--- src/rtl/seq_pkg.sv ---
// seq_pkg: shared definitions for the instruction sequencer slice.
//
// Contents:
//   SEQ_STEP_W / SEQ_XLEN : default step-counter and datapath widths.
//   OP_* : opcodes of the supported instruction classes.
//   seq_state_t : sequencer FSM state.
//   STEP0..STEP4 : one-hot step counter values.
//   is_legal() : true for opcodes the sequencer can execute.
package seq_pkg;

  localparam int SEQ_STEP_W = 5;
  localparam int SEQ_XLEN   = 32;

  localparam logic [6:0] OP_IMM    = 7'b0010011;
  localparam logic [6:0] OP_REG    = 7'b0110011;
  localparam logic [6:0] OP_LUI    = 7'b0110111;
  localparam logic [6:0] OP_BRANCH = 7'b1100011;

  typedef enum logic [1:0] {
    IDLE,
    EXEC,
    ERR
  } seq_state_t;

  localparam logic [SEQ_STEP_W-1:0] STEP0 = 5'b00001;
  localparam logic [SEQ_STEP_W-1:0] STEP1 = 5'b00010;
  localparam logic [SEQ_STEP_W-1:0] STEP2 = 5'b00100;
  localparam logic [SEQ_STEP_W-1:0] STEP3 = 5'b01000;
  localparam logic [SEQ_STEP_W-1:0] STEP4 = 5'b10000;

  // Only beq exists among branches, so any other funct3 is treated as illegal.
  function automatic logic is_legal(input logic [6:0] opcode, input logic [2:0] funct3);
    return (opcode == OP_IMM) || (opcode == OP_REG) || (opcode == OP_LUI) ||
           ((opcode == OP_BRANCH) && (funct3 == 3'b000));
  endfunction

endpackage

--- src/rtl/instr_sequencer_if.sv ---
// instr_sequencer_if: fetch/datapath <-> sequencer bundle.
//
// Signals:
//   instr_valid / instr_ready / instruction : instruction handshake.
//   alu_flag : branch compare result from the ALU.
//   instruction_counter : one-hot current step (0 when idle).
//   imm, imm_EN : immediate value and its bus drive enable.
//   register_index, register_read_enable, register_write_enable : register file control.
//   alu_store_1, alu_store_2, alu_broadcast, alu_op : ALU control.
//   done, branch_taken, illegal : retirement/status pulses to the PC logic.
// Modports: slave = sequencer, master = fetch/datapath side.
interface instr_sequencer_if
  import seq_pkg::*;
#(
  parameter int STEP_W = SEQ_STEP_W,
  parameter int XLEN   = SEQ_XLEN
);

  logic              instr_valid;
  logic              instr_ready;
  logic [31:0]       instruction;
  logic              alu_flag;
  logic [STEP_W-1:0] instruction_counter;
  logic [XLEN-1:0]   imm;
  logic              imm_EN;
  logic [4:0]        register_index;
  logic              register_read_enable;
  logic              register_write_enable;
  logic              alu_store_1;
  logic              alu_store_2;
  logic              alu_broadcast;
  logic [3:0]        alu_op;
  logic              done;
  logic              branch_taken;
  logic              illegal;

  modport slave (
    input  instr_valid, instruction, alu_flag,
    output instr_ready, instruction_counter, imm, imm_EN, register_index,
           register_read_enable, register_write_enable, alu_store_1,
           alu_store_2, alu_broadcast, alu_op, done, branch_taken, illegal
  );

  modport master (
    output instr_valid, instruction, alu_flag,
    input  instr_ready, instruction_counter, imm, imm_EN, register_index,
           register_read_enable, register_write_enable, alu_store_1,
           alu_store_2, alu_broadcast, alu_op, done, branch_taken, illegal
  );

endinterface

--- src/rtl/instr_imm_gen.sv ---
// instr_imm_gen: combinational immediate extraction by instruction class.
//
// Ports:
//   instruction (in, 32) : latched instruction word.
//   imm (out, XLEN) : I-type zero-extended [31:20], lui [31:12]<<12,
//                     beq sign-extended branch offset, 0 otherwise.
module instr_imm_gen
  import seq_pkg::*;
#(
  parameter int XLEN = SEQ_XLEN
) (
  input  logic [31:0]     instruction,
  output logic [XLEN-1:0] imm
);

  logic [12:0] branch_off;

  // B-type offset is scattered across the word; bit 0 is always zero.
  assign branch_off = {instruction[31], instruction[7], instruction[30:25],
                       instruction[11:8], 1'b0};

  always_comb begin
    imm = '0;
    case (instruction[6:0])
      OP_IMM:    imm = XLEN'(instruction[31:20]);
      OP_LUI:    imm = XLEN'({instruction[31:12], 12'b0});
      OP_BRANCH: imm = XLEN'($signed(branch_off));
      default:   imm = '0;
    endcase
  end

endmodule

--- src/rtl/instr_sequencer.sv ---
// instr_sequencer: multi-cycle control sequencer for the single-bus datapath.
//
// Ports:
//   clk (in) : rising-edge clock.
//   resetn (in) : asynchronous active-low reset.
//   stall (in, only with SEQ_STALL_EN) : freezes the current step while high.
//   bus (instr_sequencer_if.slave) : handshake, datapath enables and status.
//
// Optional feature macro: SEQ_STALL_EN (adds the stall input). Without it
// steps advance every cycle.
module instr_sequencer
  import seq_pkg::*;
#(
  parameter int STEP_W = SEQ_STEP_W,
  parameter int XLEN   = SEQ_XLEN
) (
  input logic clk,
  input logic resetn,
`ifdef SEQ_STALL_EN
  input logic stall,
`endif
  instr_sequencer_if.slave bus
);

  seq_state_t        state;
  logic [31:0]       instr_q;
  logic [STEP_W-1:0] counter;
  logic [XLEN-1:0]   imm_raw;
  logic              hold;

  logic [6:0] opcode;
  logic [4:0] rd, rs1, rs2;
  logic [2:0] funct3;

  logic [4:0] idx;
  logic       rd_en, wr_raw, st1_raw, st2_raw, imm_en, bcast, done_raw, br_raw;
  logic [3:0] op;
  logic       done_q;

  assign opcode = instr_q[6:0];
  assign rd     = instr_q[11:7];
  assign funct3 = instr_q[14:12];
  assign rs1    = instr_q[19:15];
  assign rs2    = instr_q[24:20];

`ifdef SEQ_STALL_EN
  assign hold = stall & (state == EXEC);
`else
  assign hold = 1'b0;
`endif

  instr_imm_gen #(.XLEN(XLEN)) u_imm_gen (
    .instruction(instr_q),
    .imm        (imm_raw)
  );

  // Per-class step table. Only one of read/imm_en/broadcast is ever set in
  // a given step so the shared bus never has two drivers.
  always_comb begin
    idx      = '0;
    rd_en    = 1'b0;
    wr_raw   = 1'b0;
    st1_raw  = 1'b0;
    st2_raw  = 1'b0;
    imm_en   = 1'b0;
    bcast    = 1'b0;
    done_raw = 1'b0;
    br_raw   = 1'b0;
    op       = '0;
    if (state == EXEC) begin
      case (opcode)
        OP_IMM, OP_REG: begin
          op = {instr_q[30], funct3};
          if (counter[0]) begin
            idx = rs1; rd_en = 1'b1; st1_raw = 1'b1;
          end else if (counter[1]) begin
            st2_raw = 1'b1;
            if (opcode == OP_IMM) begin
              imm_en = 1'b1;
            end else begin
              idx = rs2; rd_en = 1'b1;
            end
          end else if (counter[2]) begin
            idx = rd; bcast = 1'b1; wr_raw = 1'b1; done_raw = 1'b1;
          end
        end
        OP_LUI: begin
          op = 4'b0000;
          if (counter[0]) begin
            idx = rd; imm_en = 1'b1; wr_raw = 1'b1;
          end else if (counter[1]) begin
            done_raw = 1'b1;
          end
        end
        OP_BRANCH: begin
          op = 4'b1000;
          if (counter[0]) begin
            idx = rs1; rd_en = 1'b1; st1_raw = 1'b1;
          end else if (counter[1]) begin
            idx = rs2; rd_en = 1'b1; st2_raw = 1'b1;
          end else if (counter[2]) begin
            done_raw = 1'b1; br_raw = bus.alu_flag;
          end
        end
        default: ;
      endcase
    end
  end

  assign done_q = done_raw & ~hold;

  // Writes to x0 are dropped; stall suppresses every side effect of the step.
  assign bus.register_write_enable = wr_raw & (rd != 5'd0) & ~hold;
  assign bus.alu_store_1           = st1_raw & ~hold;
  assign bus.alu_store_2           = st2_raw & ~hold;
  assign bus.done                  = done_q;
  assign bus.branch_taken          = br_raw & ~hold;
  assign bus.register_read_enable  = rd_en;
  assign bus.imm_EN                = imm_en;
  assign bus.alu_broadcast         = bcast;
  assign bus.register_index        = idx;
  assign bus.alu_op                = op;
  assign bus.imm                   = (state == EXEC) ? imm_raw : '0;
  assign bus.instruction_counter   = counter;
  assign bus.illegal               = (state == ERR);
  assign bus.instr_ready           = (state == IDLE) & resetn;

  // FSM: accept in IDLE, walk the one-hot counter in EXEC until done,
  // spend a single cycle in ERR for unsupported opcodes.
  always_ff @(posedge clk or negedge resetn) begin
    if (!resetn) begin
      state   <= IDLE;
      instr_q <= '0;
      counter <= '0;
    end else begin
      case (state)
        IDLE: begin
          if (bus.instr_valid) begin
            instr_q <= bus.instruction;
            if (is_legal(bus.instruction[6:0], bus.instruction[14:12])) begin
              state   <= EXEC;
              counter <= STEP_W'(STEP0);
            end else begin
              state <= ERR;
            end
          end
        end
        EXEC: begin
          if (!hold) begin
            if (done_q) begin
              state   <= IDLE;
              counter <= '0;
            end else begin
              counter <= counter << 1;
            end
          end
        end
        ERR: state <= IDLE;
        default: begin
          state   <= IDLE;
          counter <= '0;
        end
      endcase
    end
  end

endmodule

--- src/flat_wrapper.sv ---
// flat-port wrapper written by rule: the top's interface ports become plain ports
module instr_sequencer_flat import seq_pkg::*;
#(
  parameter int STEP_W = SEQ_STEP_W,
  parameter int XLEN   = SEQ_XLEN
)
  (clk, resetn, bus_instr_valid, bus_instruction, bus_alu_flag, bus_instr_ready, bus_instruction_counter, bus_imm, bus_imm_EN, bus_register_index, bus_register_read_enable, bus_register_write_enable, bus_alu_store_1, bus_alu_store_2, bus_alu_broadcast, bus_alu_op, bus_done, bus_branch_taken, bus_illegal);
  instr_sequencer_if #(.STEP_W(STEP_W), .XLEN(XLEN)) bus_i ();
  input logic clk;
  input logic resetn;
  input wire logic [$bits(bus_i.instr_valid)-1:0] bus_instr_valid;
  input wire logic [$bits(bus_i.instruction)-1:0] bus_instruction;
  input wire logic [$bits(bus_i.alu_flag)-1:0] bus_alu_flag;
  output wire logic [$bits(bus_i.instr_ready)-1:0] bus_instr_ready;
  output wire logic [$bits(bus_i.instruction_counter)-1:0] bus_instruction_counter;
  output wire logic [$bits(bus_i.imm)-1:0] bus_imm;
  output wire logic [$bits(bus_i.imm_EN)-1:0] bus_imm_EN;
  output wire logic [$bits(bus_i.register_index)-1:0] bus_register_index;
  output wire logic [$bits(bus_i.register_read_enable)-1:0] bus_register_read_enable;
  output wire logic [$bits(bus_i.register_write_enable)-1:0] bus_register_write_enable;
  output wire logic [$bits(bus_i.alu_store_1)-1:0] bus_alu_store_1;
  output wire logic [$bits(bus_i.alu_store_2)-1:0] bus_alu_store_2;
  output wire logic [$bits(bus_i.alu_broadcast)-1:0] bus_alu_broadcast;
  output wire logic [$bits(bus_i.alu_op)-1:0] bus_alu_op;
  output wire logic [$bits(bus_i.done)-1:0] bus_done;
  output wire logic [$bits(bus_i.branch_taken)-1:0] bus_branch_taken;
  output wire logic [$bits(bus_i.illegal)-1:0] bus_illegal;
  assign bus_i.instr_valid = bus_instr_valid;
  assign bus_i.instruction = bus_instruction;
  assign bus_i.alu_flag = bus_alu_flag;
  assign bus_instr_ready = bus_i.instr_ready;
  assign bus_instruction_counter = bus_i.instruction_counter;
  assign bus_imm = bus_i.imm;
  assign bus_imm_EN = bus_i.imm_EN;
  assign bus_register_index = bus_i.register_index;
  assign bus_register_read_enable = bus_i.register_read_enable;
  assign bus_register_write_enable = bus_i.register_write_enable;
  assign bus_alu_store_1 = bus_i.alu_store_1;
  assign bus_alu_store_2 = bus_i.alu_store_2;
  assign bus_alu_broadcast = bus_i.alu_broadcast;
  assign bus_alu_op = bus_i.alu_op;
  assign bus_done = bus_i.done;
  assign bus_branch_taken = bus_i.branch_taken;
  assign bus_illegal = bus_i.illegal;
  instr_sequencer #(.STEP_W(STEP_W), .XLEN(XLEN)) u_core (.clk(clk), .resetn(resetn), .bus(bus_i));
endmodule
--- config.mk ---
export PLATFORM = asap7
export DESIGN_NAME = instr_sequencer_flat
export DESIGN_NICKNAME = d
export VERILOG_FILES = /design/src/rtl/seq_pkg.sv /design/src/rtl/instr_sequencer_if.sv /design/src/rtl/instr_imm_gen.sv /design/src/rtl/instr_sequencer.sv /design/src/flat_wrapper.sv
export SDC_FILE = /design/constraint.sdc
export NUM_CORES = 1
export LEC_CHECK = 0
export BUFFER_PORTS_ARGS = -buffer_cell BUFx2_ASAP7_75t_R
export CORE_ASPECT_RATIO = 2
export CORE_MARGIN = 1
export CORE_UTILIZATION = 40
export CORNER = BC
export CTS_CLUSTER_DIAMETER = 25
export DETAILED_ROUTE_END_ITERATION = 6
export GPL_TIMING_DRIVEN = 0
export HOLD_SLACK_MARGIN = 8.0
export PLACE_DENSITY_LB_ADDON = 0.3
export SLEW_MARGIN = 20
export SYNTH_ARGS = -nofsm -noshare
export SYNTH_HDL_FRONTEND = slang
export SYNTH_HIERARCHICAL = 1
export SYNTH_MINIMUM_KEEP_SIZE = 0
export SYNTH_SLANG_ARGS = --single-unit
--- constraint.sdc ---
# times in ps, capacitances in fF
create_clock -name clk -period 190 [get_ports clk]
set_input_delay 28.5 -clock clk [delete_from_list [all_inputs] [get_ports clk]]
set_output_delay 28.5 -clock clk [all_outputs]
set_load 5 [all_outputs]
Word-level counts from Yosys, hierarchy flattened
Cells that the tools add are included.
Storage, ports and cells
  register bits: 39
  input bits: 36
  logic and storage cells: 84
Cells by class
  equality and inequality tests: 13
  multiplexer cells: 53
  bitwise operators: 3
  reductions and logical operators: 12
Operators by type and width (number)
  32-bit case mux with 3 select lines: 1
  5-bit 2-to-1 mux: 11
  32-bit 2-to-1 mux: 1
  5-bit case mux with 3 select lines: 2
  7-bit by 6-bit == test with 1-bit output, second input constant: 4
  1-bit 2-to-1 mux: 28
  7-bit by 5-bit == test with 1-bit output, second input constant: 2
  7-bit == test, second input constant: 2
  1-bit case mux with 2 select lines: 4
  4-bit case mux with 2 select lines: 1
  2-bit 2-to-1 mux: 3
  5-bit nonzero test: 1
  4-bit 2-to-1 mux: 1
  2-bit inequality test, second input constant: 2
  2-bit case mux with 2 select lines: 1
  2-bit AND reduction: 2
  3-bit logical NOT: 1
  1-bit logical OR: 3
  3-bit AND reduction: 1
  3-bit OR reduction: 1
  1-bit AND: 2
  2-bit by 1-bit == test with 1-bit output, second input constant: 1
  2-bit == test, second input constant: 1
  2-bit logical NOT: 1
  4 further kinds: 4

Depth between registers and ports, before layout
Gate-level depths: netlist of the first run.
  depth after elaboration: 7
  depth in mapped cells: 7

Modules after synthesis
The synthesis of the first run kept the hierarchy.
By module, submodules not included
  instr_sequencer: times used 1, cells each 270, area an instance 34.365 um^2, seq. area each 14.784 um^2
  instr_imm_gen: times used 1, cells each 88, area an instance 9.112 um^2, seq. area each 0.000 um^2

Worst setup path after synthesis of the first run
Ideal clock, no wire load.
  path type: register to output
  start point: reg u_core.instr_q[2]
  end point: out bus_imm[12]
  data arrival time: 182.9 ps
  setup slack: -21.4 ps
  cell stages (with the launch flop): 7
  buffers on the path: 1
  path through: DFFASRHQNx1 > INVx1 > INVx1 > AND5x2 > BUFx6f > OA21x2 > AND3x1
Between the ends
  longest elaborated chain between the ends: 3
  elaborated cells between the ends (all ways): 5
  those cells by class: eq/ne (3); mux (2)
Ends and longest elaborated chain
  start, declared: line instr_sequencer.sv:26  | logic [31:0] instr_q;
  start signal, assigned: line instr_sequencer.sv:139  | instr_q <= bus.instruction;
  7-bit == test (tied with other cells): line instr_imm_gen.sv:24  | case (instruction[6:0])
  32-bit case mux with 3 select lines (*): line instr_imm_gen.sv:24
  named net u_core.imm_raw[12]: line instr_sequencer.sv:28  | logic [XLEN-1:0] imm_raw;
  32-bit 2-to-1 mux (*): line instr_sequencer.sv:123  | assign bus.imm = (state == EXEC) ? imm_raw : '0;
  end, declared: line flat_wrapper.sv:16  | output wire logic [$bits(bus_i.imm)-1:0] bus_imm;
The timed path passes the listed nets; every way through them passes the cells marked *.

Worst setup path in the final report of the first run
  start point: reg u_core.instr_q[5]
  end point: out bus_register_index[4]
Between the ends
  longest elaborated chain between the ends: 6
  elaborated cells between the ends (all ways): 10
  those cells by class: eq/ne (4); mux (5); reduce/logical (1)
Ends and longest elaborated chain
  7-bit by 5-bit == test with 1-bit output: line instr_sequencer.sv:71, instr_sequencer.sv:78
  5-bit 2-to-1 mux: line instr_sequencer.sv:78  | if (opcode == OP_IMM) begin
  5-bit 2-to-1 mux: line instr_sequencer.sv:76  | end else if (counter[1]) begin
  5-bit 2-to-1 mux: line instr_sequencer.sv:74  | if (counter[0]) begin
  5-bit case mux with 3 select lines (*): line instr_sequencer.sv:71  | case (opcode)
  5-bit 2-to-1 mux (*): line instr_sequencer.sv:70  | if (state == EXEC) begin
  end, declared: line flat_wrapper.sv:18  | output wire logic [$bits(bus_i.register_index)-1:0] bus_register_index;
Every way passes the cells marked *; elsewhere a longest branch is shown, timed or not.

==> parameters.txt, run 1 <==
Parameter                              Value

Floorplan
  CORE AREA ... 107 µm²
  Width of the die ... 9.37 µm
  Height of the chip ... 16.7 µm
  Initial cell density of the core ... 0.406
  Cell row count ... 54
  Area of the die ... 157 µm²
  Number of primary I/O pins ... 92

Clock network
  Register clock-pin slew on the reported worst setup and hold paths ... 19 ps
  Clock root buffer ... BUFx4
  # clock sinks ... 39
  TritonCTS clock tree ... built
  CTS Buffer Depth ... 2
  Clock latency on the worst-skew pair ... 43 ps
  Max H-tree Level ... 2
  Cts bufs inserted ... 5

Detailed routing
  Length of routed M4 wiring ... 93 µm
  Mean routed wirelength per cell ... 1.90 µm
  M2 routed wirelength after detailed routing ... 349 µm
  Routed WL ... 1.25 mm
  Top Layer Used ... M5
  Post-route DRC violation count ... 0
  Total length of routed M3 wires ... 751 µm
  Vias ... 4169
  Iteration count of the initial detailed-routing pass ... 2
  Average vias per placed instance ... 6.36
  Number of DRC markers in iteration 0 ... 66
  Antenna violation net count after detailed routing ... 0

Yosys
  Count of synthesis-stage warnings from yosys ... 34
  Top cells by area, synth ... DFFASRHQNx1 (34%), AND3x1 (9.5%), OA21x2 (9.4%), AND2x2 (8.2%), AO21x1 (7.4%)
  Leading register cell type out of synthesis ... DFFASRHQNx1
  Top post-synthesis cells by count ... AND3x1 (47), INVx1 (45), AND2x2 (41)
  Share of the synthesized area in the top cell type ... 0.340
  Gate Count Post-Synth ... 358
  Post-synthesis cell area ... 43.5 µm²
  Synth async-reset ratio ... 1.00
  Number of synthesized register bits ... 39
  Leading cell type by number of instances after synthesis ... AND3x1
  Synth unique cells ... 31
  Average footprint of a synthesized cell ... 0.121 µm²
  Largest area contributor in the synthesized netlist ... DFFASRHQNx1
  Sequential element share of the synthesized area ... 0.340

Setup path
  Depth of the worst register-to-register path ... 5
  Capturing point of the worst reg2reg path ... u_core/instr_q[19]
  Element type at the critical path end ... primary output
  Cell type of the slowest stage on the worst timing path ... DFFASRHQNx1
  Cell Chain, Critical Path ... INVx5 -> AND3x4 -> AND4x2 -> BUFx6f -> OA31x2 -> OA21x2 -> BUFx6f
  Category of the critical setup timing path ... reg -> out
  Worst endpoint data arrival time ... 238 ps
  Crit path required time ... 162 ps
  Maximum net fanout on the critical path ... 7
  Startpoint type of the worst setup path ... flop
  Register-to-register setup slack ... 6 ps
  CP most frequent cell ... BUFx6f
  Crit path largest cell delay ... 55 ps
  Beginning of the worst register-to-register path ... u_core/state[1]

Power and ir drop
  Leakage power ... 43.2 nW
  Power density cells ... 13600 nW/µm²
  Peak supply drop ... 0.00449 V

Layout
  Ratio of cells with drive above 1 in the final layout ... 0.609
  Storage element area ... 14.8 µm²
  Filler Cell Count ... 606
  Final-stage net count ... 583
  Count of antenna diodes in the layout ... 0
  Area added between synthesis and finish ... 51.9%
  Final Core Density ... 0.617
  Total area of multi-input combinational cells ... 26.1 µm²

Placement
  Input/output buffers ... 91
  Worst Setup Slack post-DPL ... -40.5 ps
  Dpl hpwl ... 979 µm
  Placer's final routability congestion estimate ... 0.594

Hold path
  Kind of path behind the tightest hold check ... in -> reg
  Startpoint of the worst hold path ... bus_instruction[19]
  Hold endpoint ... u_core/instr_q[19]
  Depth of the worst hold-timing path ... 3

Outcome
  Run status ... complete, but fails checks
  Violations in the final reports ... negative setup slack

Timing
  Unrepaired setup endpoints after global routing ... true
  Final number of setup-violating endpoints ... 49
  Final Hold Vio Count ... 0
  Fmax ... 3750 MHz
  Final worst clock skew ... 2.38 ps
  Final number of max-transition violations ... 0
  Transition time at the pin with the least slew margin ... 135 ps
  TNS Setup ... -3355 ps
  Max-Slew Margin vs Limit ... 0.577
  Period Utilization, post-route ... 1.40
  Setup slack of the critical path after layout ... -76.8 ps
  Min Clock Period, post-route ... 267 ps

Job
  Number of max-cap violations ... 0

GRT
  Gr ovfl total ... 0
  Largest net degree at the start of global routing ... 41
  Vias in the first global route ... 4039
  Wire length of the first global-routing pass ... 1.93 mm
  GRT Overall Usage ... 0.0977
## through the flow
stage	hold slack [ps]	total power (W)	instance area [µm²]	std cells
finish	9.28	0.000897	66.0	656
global route	8.66	0.000924	66.0	656
CTS	8.19	0.000873	64.2	642
detailed placement	50.4	0.000649	57.0	595
global placement	49.9	0.000643	57.0	595
floorplan	11.6	0.000579	47.3	396
## kinds of logic after synthesis
group	share of synthesized area
and+or+nand+nor	0.306
AOI/OAI and AO/OA	0.235
buffers and inverters	0.118
DFF	0.340
other	0.00101
## critical path: cells and delay by family, from the launching register on
kind            cells  cell delay [ps]
buf+inv             3               43
simple gates        2               50
flops               1               55
compound gates      2               44
## timing repair
item | 4_1_cts | 5_1_grt
gates cloned | 5 | 0
setup endpoints to repair | 50 | 50
pin swaps | 11 | 19
hold endpoints to repair | 14 | 6
hold buffers | 12 | 6
gates resized for setup | 129 | 14
setup buffers | 22 | 9
## final cells by class
class	count	share of cell area
Buffer	31	0.0477
Sequential cell	39	0.224
Clock buffer	5	0.00773
Timing Repair Buffer	144	0.212
Tie cell	39	0.0258
Inverter	50	0.0375
Multi-Input combinational cell	237	0.394
Clock inverter	3	0.00353
Tap cell	108	0.0477
## state kept, by name (all words and copies together) (netlist names)
| name | flops |
|---|---|
| u_core/bus.instruction_counter | 5 |
| u_core/instr_q | 32 |
| u_core/state | 2 |
## placed cells by master, fill, tap and decap left out, drive strengths merged, types with 4 or more instances in the layout
master     synthesis  layout
BUF               31     180
OA211              9       9
OA21              40      40
AND3              48      48
NOR2               4       4
AO32              10      10
AND4              17      17
TIEHI              1      39
INV               50      53
AND2              42      42
AO21              37      37
AND5              22      22
DFFASRHQN         39      39
## where the power goes
group          leakage (nW)  switching (W)  internal (W)  total [W]
sequential             4.40      0.0000200      0.000295   0.000315
combinational          38.3       0.000225      0.000171   0.000396
clock                 0.544       0.000114     0.0000721   0.000186
total                  43.2       0.000359      0.000538   0.000897
## layer usage
metal	global-route usage	vias to the layer above
M5	0.0342	0
M6	0	0
M3	0.247	261
M4	0.0235	64
M7	0	-
M2	0.160	2232
M1	-	1612
## worst max path at each step
stage	end	slack, ps	from	depth (start not counted)
floorplan	bus_done	-17	u_core/instr_q[5]	6
global placement	bus_register_index[0]	-39	u_core/instr_q[5]	7
detailed placement	bus_register_index[0]	-40	u_core/instr_q[5]	7
CTS	bus_register_index[0]	-75	u_core/instr_q[5]	7
global route	bus_register_index[4]	-82	u_core/instr_q[5]	7
finish	bus_register_index[4]	-77	u_core/instr_q[5]	7
Note: power is estimated with default switching activity, not from simulation.
==> run 2, diff against run 1 <==
- SETUP_SLACK_MARGIN: unset -> 5.0
==> run 2 against run 1 <==
Effect of this change:
- the flow still finishes with violations (negative setup slack)
- combinational power fell by 2%
- highest routed layer unchanged
- sequential share of layout area rose by 0.35 points
- worst setup slack improved by 2.3 ps
- clock power rose by 24%
- final cell count fell by 1.4%
==> parameters.txt, run 2 (synthesis gave the netlist of run 1 again) <==
Parameter                              Value

Timing
  Final worst clock skew ... 2.06 ps (-0.322 ps)
  Max-Slew Margin vs Limit ... 0.569 (-0.00819)
  Final Hold Vio Count ... 0 (unchanged)
  Unrepaired setup endpoints after global routing ... true
  Fmax ... 3780 MHz (+0.88%)
  Min Clock Period, post-route ... 264 ps (-2.33 ps)
  Period Utilization, post-route ... 1.39 (-0.0123)
  Transition time at the pin with the least slew margin ... 138 ps (+2.62 ps)
  Final number of max-transition violations ... 0 (unchanged)
  Setup slack of the critical path after layout ... -74.5 ps (+2.33 ps)
  Final number of setup-violating endpoints ... 52 (+6.1%)

Layout
  Total area of multi-input combinational cells ... 26.2 µm² (+0.67%)
  Count of antenna diodes in the layout ... 0 (unchanged)
  Flip-flop count of the largest register, all copies and words added ... 32 (unchanged)
  Filler Cell Count ... 622 (+2.6%)
  Area added between synthesis and finish ... 49.6%
  Register containing the most flip-flops in the final layout ... u_core/instr_q
  Leading cell type in the layout, fill and taps excluded ... BUFx2
  Final-stage net count ... 574 (-1.5%)
  Most frequent cells in the layout ... BUFx2 (89), OA21x2 (40), DFFASRHQNx1 (39), TIEHIx1 (39)
  Storage element area ... 14.8 µm² (unchanged)
  Ratio of cells with drive above 1 in the final layout ... 0.603 (-0.00652)
  Non-filler cells in the finished layout ... 647 (-1.4%)

Placement
  Worst Setup Slack post-DPL ... -40.0 ps (+0.493 ps)
  Placer's final routability congestion estimate ... 0.579 (-2.6%)
  Dpl hpwl ... 957 µm (-2.2%)
  Cells after DPL ... 595 (unchanged)
  Input/output buffers ... 91 (unchanged)

Floorplan
  Initial cell density of the core ... 0.406 (unchanged)
  Width of the die ... 9.37 µm (unchanged)
  CORE AREA ... 107 µm² (unchanged)
  Number of primary I/O pins ... 92 (unchanged)
  Cell row count ... 54 (unchanged)
  Height of the chip ... 16.7 µm (unchanged)
  Area of the die ... 157 µm² (unchanged)

Clock network
  Max H-tree Level ... 2 (unchanged)
  Clock root buffer ... BUFx4
  Register clock-pin slew on the reported worst setup and hold paths ... 18 ps (about the same)
  CTS Buffer Depth ... 2 (unchanged)
  Cts bufs inserted ... 5 (unchanged)
  TritonCTS clock tree ... built
  # clock sinks ... 39 (unchanged)
  Clock latency on the worst-skew pair ... 42 ps (about the same)

Power and ir drop
  Peak supply drop ... 0.00387 V (-14%)
  Power density cells ... 14400 nW/µm² (+5.8%)
  Leakage power ... 41.9 nW (-3.1%)

GRT
  Largest net degree at the start of global routing ... 41 (unchanged)
  GRT Overall Usage ... 0.0954 (-0.00225)
  Wire length of the first global-routing pass ... 1.90 mm (-1.8%)
  Gr ovfl total ... 0 (unchanged)
  Vias in the first global route ... 3934 (-2.6%)

Setup path
  Startpoint type of the worst setup path ... flop
  Worst endpoint data arrival time ... 236 ps (-2 ps)
  Element type at the critical path end ... primary output
  Maximum net fanout on the critical path ... 8 (+1)
  Category of the critical setup timing path ... reg -> out
  Crit path required time ... 162 ps (about the same)

Detailed routing
  Mean routed wirelength per cell ... 1.89 µm (-0.72%)
  Number of DRC markers in iteration 0 ... 44 (-33%)
  Routed WL ... 1.22 mm (-2.1%)
  Vias ... 4071 (-2.4%)
  Iteration count of the initial detailed-routing pass ... 4 (+2)
  Average vias per placed instance ... 6.29 (-0.99%)
  Post-route DRC violation count ... 0 (unchanged)
  Antenna violation net count after detailed routing ... 0 (unchanged)

Outcome
  Run status ... complete, but fails checks
  Violations in the final reports ... negative setup slack

Job
  Number of max-cap violations ... 0 (unchanged)

Hold path
  Kind of path behind the tightest hold check ... in -> reg
run 2: worst max-delay path, cell delays in order (launching register included):
cell         delay (ps)
DFFASRHQNx1          55
INVx5                12
AND3x4               22
AND4x2               27
BUFx6f               16
OA31x2               26
OA21x2               20
BUFx6f               14
run 2: final cells by class:
type / instances / share of cell area
timing repair buffer: 135 / 0.191
sequential: 39 / 0.227
buffer: 31 / 0.0498
clock buffer: 7 / 0.0141
clock inverter: 1 / 0.00112
tie: 39 / 0.0262
multi-input combinational: 237 / 0.403
inverter: 50 / 0.0383
tap: 108 / 0.0484
run 2: power breakdown:
group / internal (W) / switching (W) / total [W]
Sequential: 0.000295 / 0.0000210 / 0.000316
Clock: 0.000125 / 0.000105 / 0.000230
Combinational: 0.000167 / 0.000221 / 0.000388
Total: 0.000587 / 0.000347 / 0.000934
run 2: timing repair:
| action | CTS | global route |
|---|---|---|
| resized for setup | 99 | 9 |
| pin swaps | 12 | 3 |
| endpoints found under the hold margin | 1 | 9 |
| setup buffers | 24 | 9 |
| cloned | 3 | 0 |
| endpoints found under the setup margin | 50 | 54 |
| hold buffers | 1 | 9 |
run 2: final timing paths:
kind / startpoint / endpoint / depth (start not counted) / slack, ps
setup / recovery: u_core/instr_q[5] / bus_register_index[0] / 7 / -74
hold / removal: bus_instruction[7] / u_core/instr_q[7] / 3 / 9
setup reg to reg: u_core/instr_q[5] / u_core/bus.instruction_counter[4] / 9 / -12
hold reg to reg: u_core/instr_q[13] / u_core/instr_q[13] / 2 / 51
max in group asynchronous: resetn / u_core/instr_q[20] / 2 / 141
min in group asynchronous: resetn / u_core/bus.instruction_counter[4] / 2 / 16
run 2: stage by stage:
stage	total power (W)	utilization	setup TNS, ps	hold slack (ps)	instance area [µm²]
finish	0.000934	0.607	-3268	9.19	65.0
detailed placement	0.000649	0.536	-1364	50.9	57.4
floorplan	0.000580	-	-320	11.6	47.7
global route	0.000963	0.607	-3582	8.15	65.0
global placement	0.000644	0.536	-1326	49.2	57.4
CTS	0.000918	0.593	-3139	8.31	63.5
run 2: layer usage:
metal | GRT usage | routed length [µm] | part of all wire
M4 | 0.0248 | 88 | 0.072
M7 | 0 | 0 | 0
M6 | 0 | 0 | 0
M5 | 0.0395 | 66 | 0.054
M2 | 0.158 | 359 | 0.29
M3 | 0.234 | 708 | 0.58
==> run 3, diff against run 2 <==
- CELL_PAD_IN_SITES_DETAIL_PLACEMENT: unset -> 0
- CELL_PAD_IN_SITES_GLOBAL_PLACEMENT: unset -> 2
- CORE_MARGIN: 1 -> 0.75
- CORE_UTILIZATION: 40 -> 30
- REMOVE_ABC_BUFFERS: unset -> 1
==> run 3 against run 2 <==
Effect of this change:
- the run still ends with negative setup slack unresolved
- global-route usage is 0.15 points lower
- clock power is 5% lower
- register-to-register slack better by 19 ps
- sequential power hardly changed
- worst setup slack better by 9.1 ps
- critical path type unchanged
- largest power group unchanged
==> parameters.txt, run 3 (synthesis gave the netlist of run 1 again) <==
Parameter                              Value

Detailed routing
  Iteration count of the initial detailed-routing pass ... 3 (-1)
  Vias ... 4410 (+8.3%)
  Number of DRC markers in iteration 0 ... 72 (+64%)
  Average vias per placed instance ... 6.60 (+4.9%)
  Mean routed wirelength per cell ... 2.22 µm (+18%)
  Routed WL ... 1.49 mm (+22%)
  Antenna violation net count after detailed routing ... 0 (unchanged)
  Post-route DRC violation count ... 0 (unchanged)

Floorplan
  CORE AREA ... 142 µm² (+33%)
  Cell row count ... 62 (+15%)
  Number of primary I/O pins ... 92 (unchanged)
  Height of the chip ... 18.5 µm (+11%)
  Area of the die ... 185 µm² (+18%)
  Width of the die ... 10.0 µm (+6.8%)
  Initial cell density of the core ... 0.306 (-0.0997)

Job
  Number of max-cap violations ... 0 (unchanged)

Setup path
  Register-to-register setup slack ... 7 ps (+19 ps)
  Cell Chain, Critical Path ... INVx5 -> AND3x4 -> AND4x2 -> OA31x2 -> OA21x2 -> BUFx6f
  Maximum net fanout on the critical path ... 5 (-3)
  Category of the critical setup timing path ... reg -> out
  Worst endpoint data arrival time ... 227 ps (-9 ps)
  Element type at the critical path end ... primary output
  Capturing point of the worst reg2reg path ... u_core/bus.instruction_counter[4]
  Cell type of the slowest stage on the worst timing path ... DFFASRHQNx1
  Crit path required time ... 162 ps (about the same)
  Crit path largest cell delay ... 54 ps (about the same)
  Dominant delay contributor by cell family on the critical path ... simple AND/OR/NAND/NOR gates
  Beginning of the worst register-to-register path ... u_core/instr_q[6]
  Startpoint type of the worst setup path ... flop
  Worst path buffer plus inverter count ... 2 (-1)
  Depth of the worst register-to-register path ... 7 (-2)

Hold path
  Kind of path behind the tightest hold check ... in -> reg
  Depth of the worst hold-timing path ... 3 (unchanged)
  Startpoint of the worst hold path ... bus_instruction[26]
  Hold endpoint ... u_core/instr_q[26]

Clock network
  Cts bufs inserted ... 5 (unchanged)
  Clock latency on the worst-skew pair ... 42 ps (about the same)
  TritonCTS clock tree ... built
  Max H-tree Level ... 2 (unchanged)
  # clock sinks ... 39 (unchanged)
  Register clock-pin slew on the reported worst setup and hold paths ... 17 ps (about the same)
  Clock root buffer ... BUFx4
  CTS Buffer Depth ... 2 (unchanged)

GRT
  Vias in the first global route ... 3983 (+1.2%)
  GRT Overall Usage ... 0.0939 (-0.00152)
  Largest net degree at the start of global routing ... 41 (unchanged)
  Wire length of the first global-routing pass ... 2.11 mm (+12%)
  Gr ovfl total ... 0 (unchanged)

Outcome
  Run status ... complete, but fails checks
  Violations in the final reports ... negative setup slack

Timing
  Max-Slew Margin vs Limit ... 0.550 (-0.0184)
  Final Hold Vio Count ... 0 (unchanged)
  Unrepaired setup endpoints after global routing ... true
  Min Clock Period, post-route ... 255 ps (-9.09 ps)
  Final worst clock skew ... 2.55 ps (+0.489 ps)
  Final number of max-transition violations ... 0 (unchanged)
  Period Utilization, post-route ... 1.34 (-0.0479)
  Fmax ... 3920 MHz (+3.6%)
  Transition time at the pin with the least slew margin ... 144 ps (+5.89 ps)
  Setup slack of the critical path after layout ... -65.4 ps (+9.09 ps)
  TNS Setup ... -2923 ps (+345 ps)
  Final number of setup-violating endpoints ... 51 (-1.9%)

Layout
  Flip-flop count of the largest register, all copies and words added ... 32 (unchanged)
  Final-stage net count ... 579 (+0.87%)
  Area of all placed cells without fillers ... 64.4 µm² (-0.90%)
  Filler Cell Count ... 809 (+30%)
  Most frequent cells in the layout ... BUFx2 (71), BUFx3 (59), AND3x1 (41)
  Register containing the most flip-flops in the final layout ... u_core/instr_q
  Count of antenna diodes in the layout ... 0 (unchanged)
  Area added between synthesis and finish ... 48.2%
  Leading cell type in the layout, fill and taps excluded ... BUFx2
  Ratio of cells with drive above 1 in the final layout ... 0.550 (-0.0533)

Placement
  Dpl hpwl ... 897 µm (-6.3%)
  Worst Setup Slack post-DPL ... -201 ps (-161 ps)
  Input/output buffers ... 91 (unchanged)
  Placer's final routability congestion estimate ... 0.538 (-7.1%)
  Dpl cell area ... 52.6 µm² (-8.4%)

Power and ir drop
  Peak supply drop ... 0.00459 V (+19%)
  Leakage power ... 39.8 nW (-4.8%)
  Total power draw ... 0.000969 W (+3.8%)
  Power density cells ... 15000 nW/µm² (+4.7%)
[run 3: cell count changes in the layout (fill, tap and decap cells not counted), moves of 6 or more]
cell / previous run / this run
BUFx3: 35 / 59
AND3x2: 20 / 5
AND3x4: 18 / 6
INVx4: 0 / 6
AND3x1: 10 / 41
BUFx2: 89 / 71
BUFx6f: 35 / 18
[run 3: per-layer routing]
metal / wire, µm / GRT usage
M2: 466 / 0.169
M3: 854 / 0.229
M4: 111 / 0.0184
M5: 54 / 0.0300
M6: 0 / 0
M7: 0 / 0
[run 3: report_power, final]
| part | leakage (nW) | internal [W] | switching [W] |
|---|---|---|---|
| clock | 0.728 | 0.000117 | 0.000101 |
| sequential | 4.40 | 0.000295 | 0.0000200 |
| combinational | 34.7 | 0.000180 | 0.000256 |
| total | 39.8 | 0.000592 | 0.000378 |
[run 3: layout make-up]
cell class              instances  area, µm²  share of cell area
repair buffers                156       14.4               0.223
flip-flops and latches         39       14.8               0.229
repair inverters                7      0.612             0.00950
tie cells                      39       1.71              0.0265
multi-input cells             245       25.7               0.399
well taps                     124       3.62              0.0561
inverters                      50       2.71              0.0421
clock buffers                   8      0.933              0.0145
[run 3: worst max path at each step]
stage | from | to | slack (ps) | cells past startpoint
finish | u_core/instr_q[5] | bus_register_index[3] | -65 | 6
global route | u_core/instr_q[5] | bus_register_index[0] | -69 | 6
CTS | u_core/instr_q[5] | bus_branch_taken | -63 | 6
detailed placement | u_core/state[1] | u_core/instr_q[31] | -201 | 3
global placement | u_core/state[1] | u_core/instr_q[22] | -198 | 3
floorplan | u_core/state[1] | u_core/instr_q[0] | -122 | 3
[run 3: what timing repair did]
item	4_1_cts	5_1_grt
endpoints found under the hold margin	15	3
gates resized for setup	116	14
setup buffers	36	9
hold buffers	15	3
pin swaps	32	3
setup endpoints to repair	90	84
cloned	13	5
[run 3: metrics by stage]
stage          hold slack [ps]  std cells  utilization
2_1_floorplan             11.6        365            -
3_3_place_gp              49.5        580        0.371
3_5_place_dp              49.6        580        0.371
4_1_cts                   8.03        652        0.438
5_1_grt                   8.12        668        0.454
6_report                  9.84        668        0.454
[run 3: worst min-delay path, cell delays in order]
cell	delay (ps)
BUFx2	10
AND2x2	14
AO21x1	13
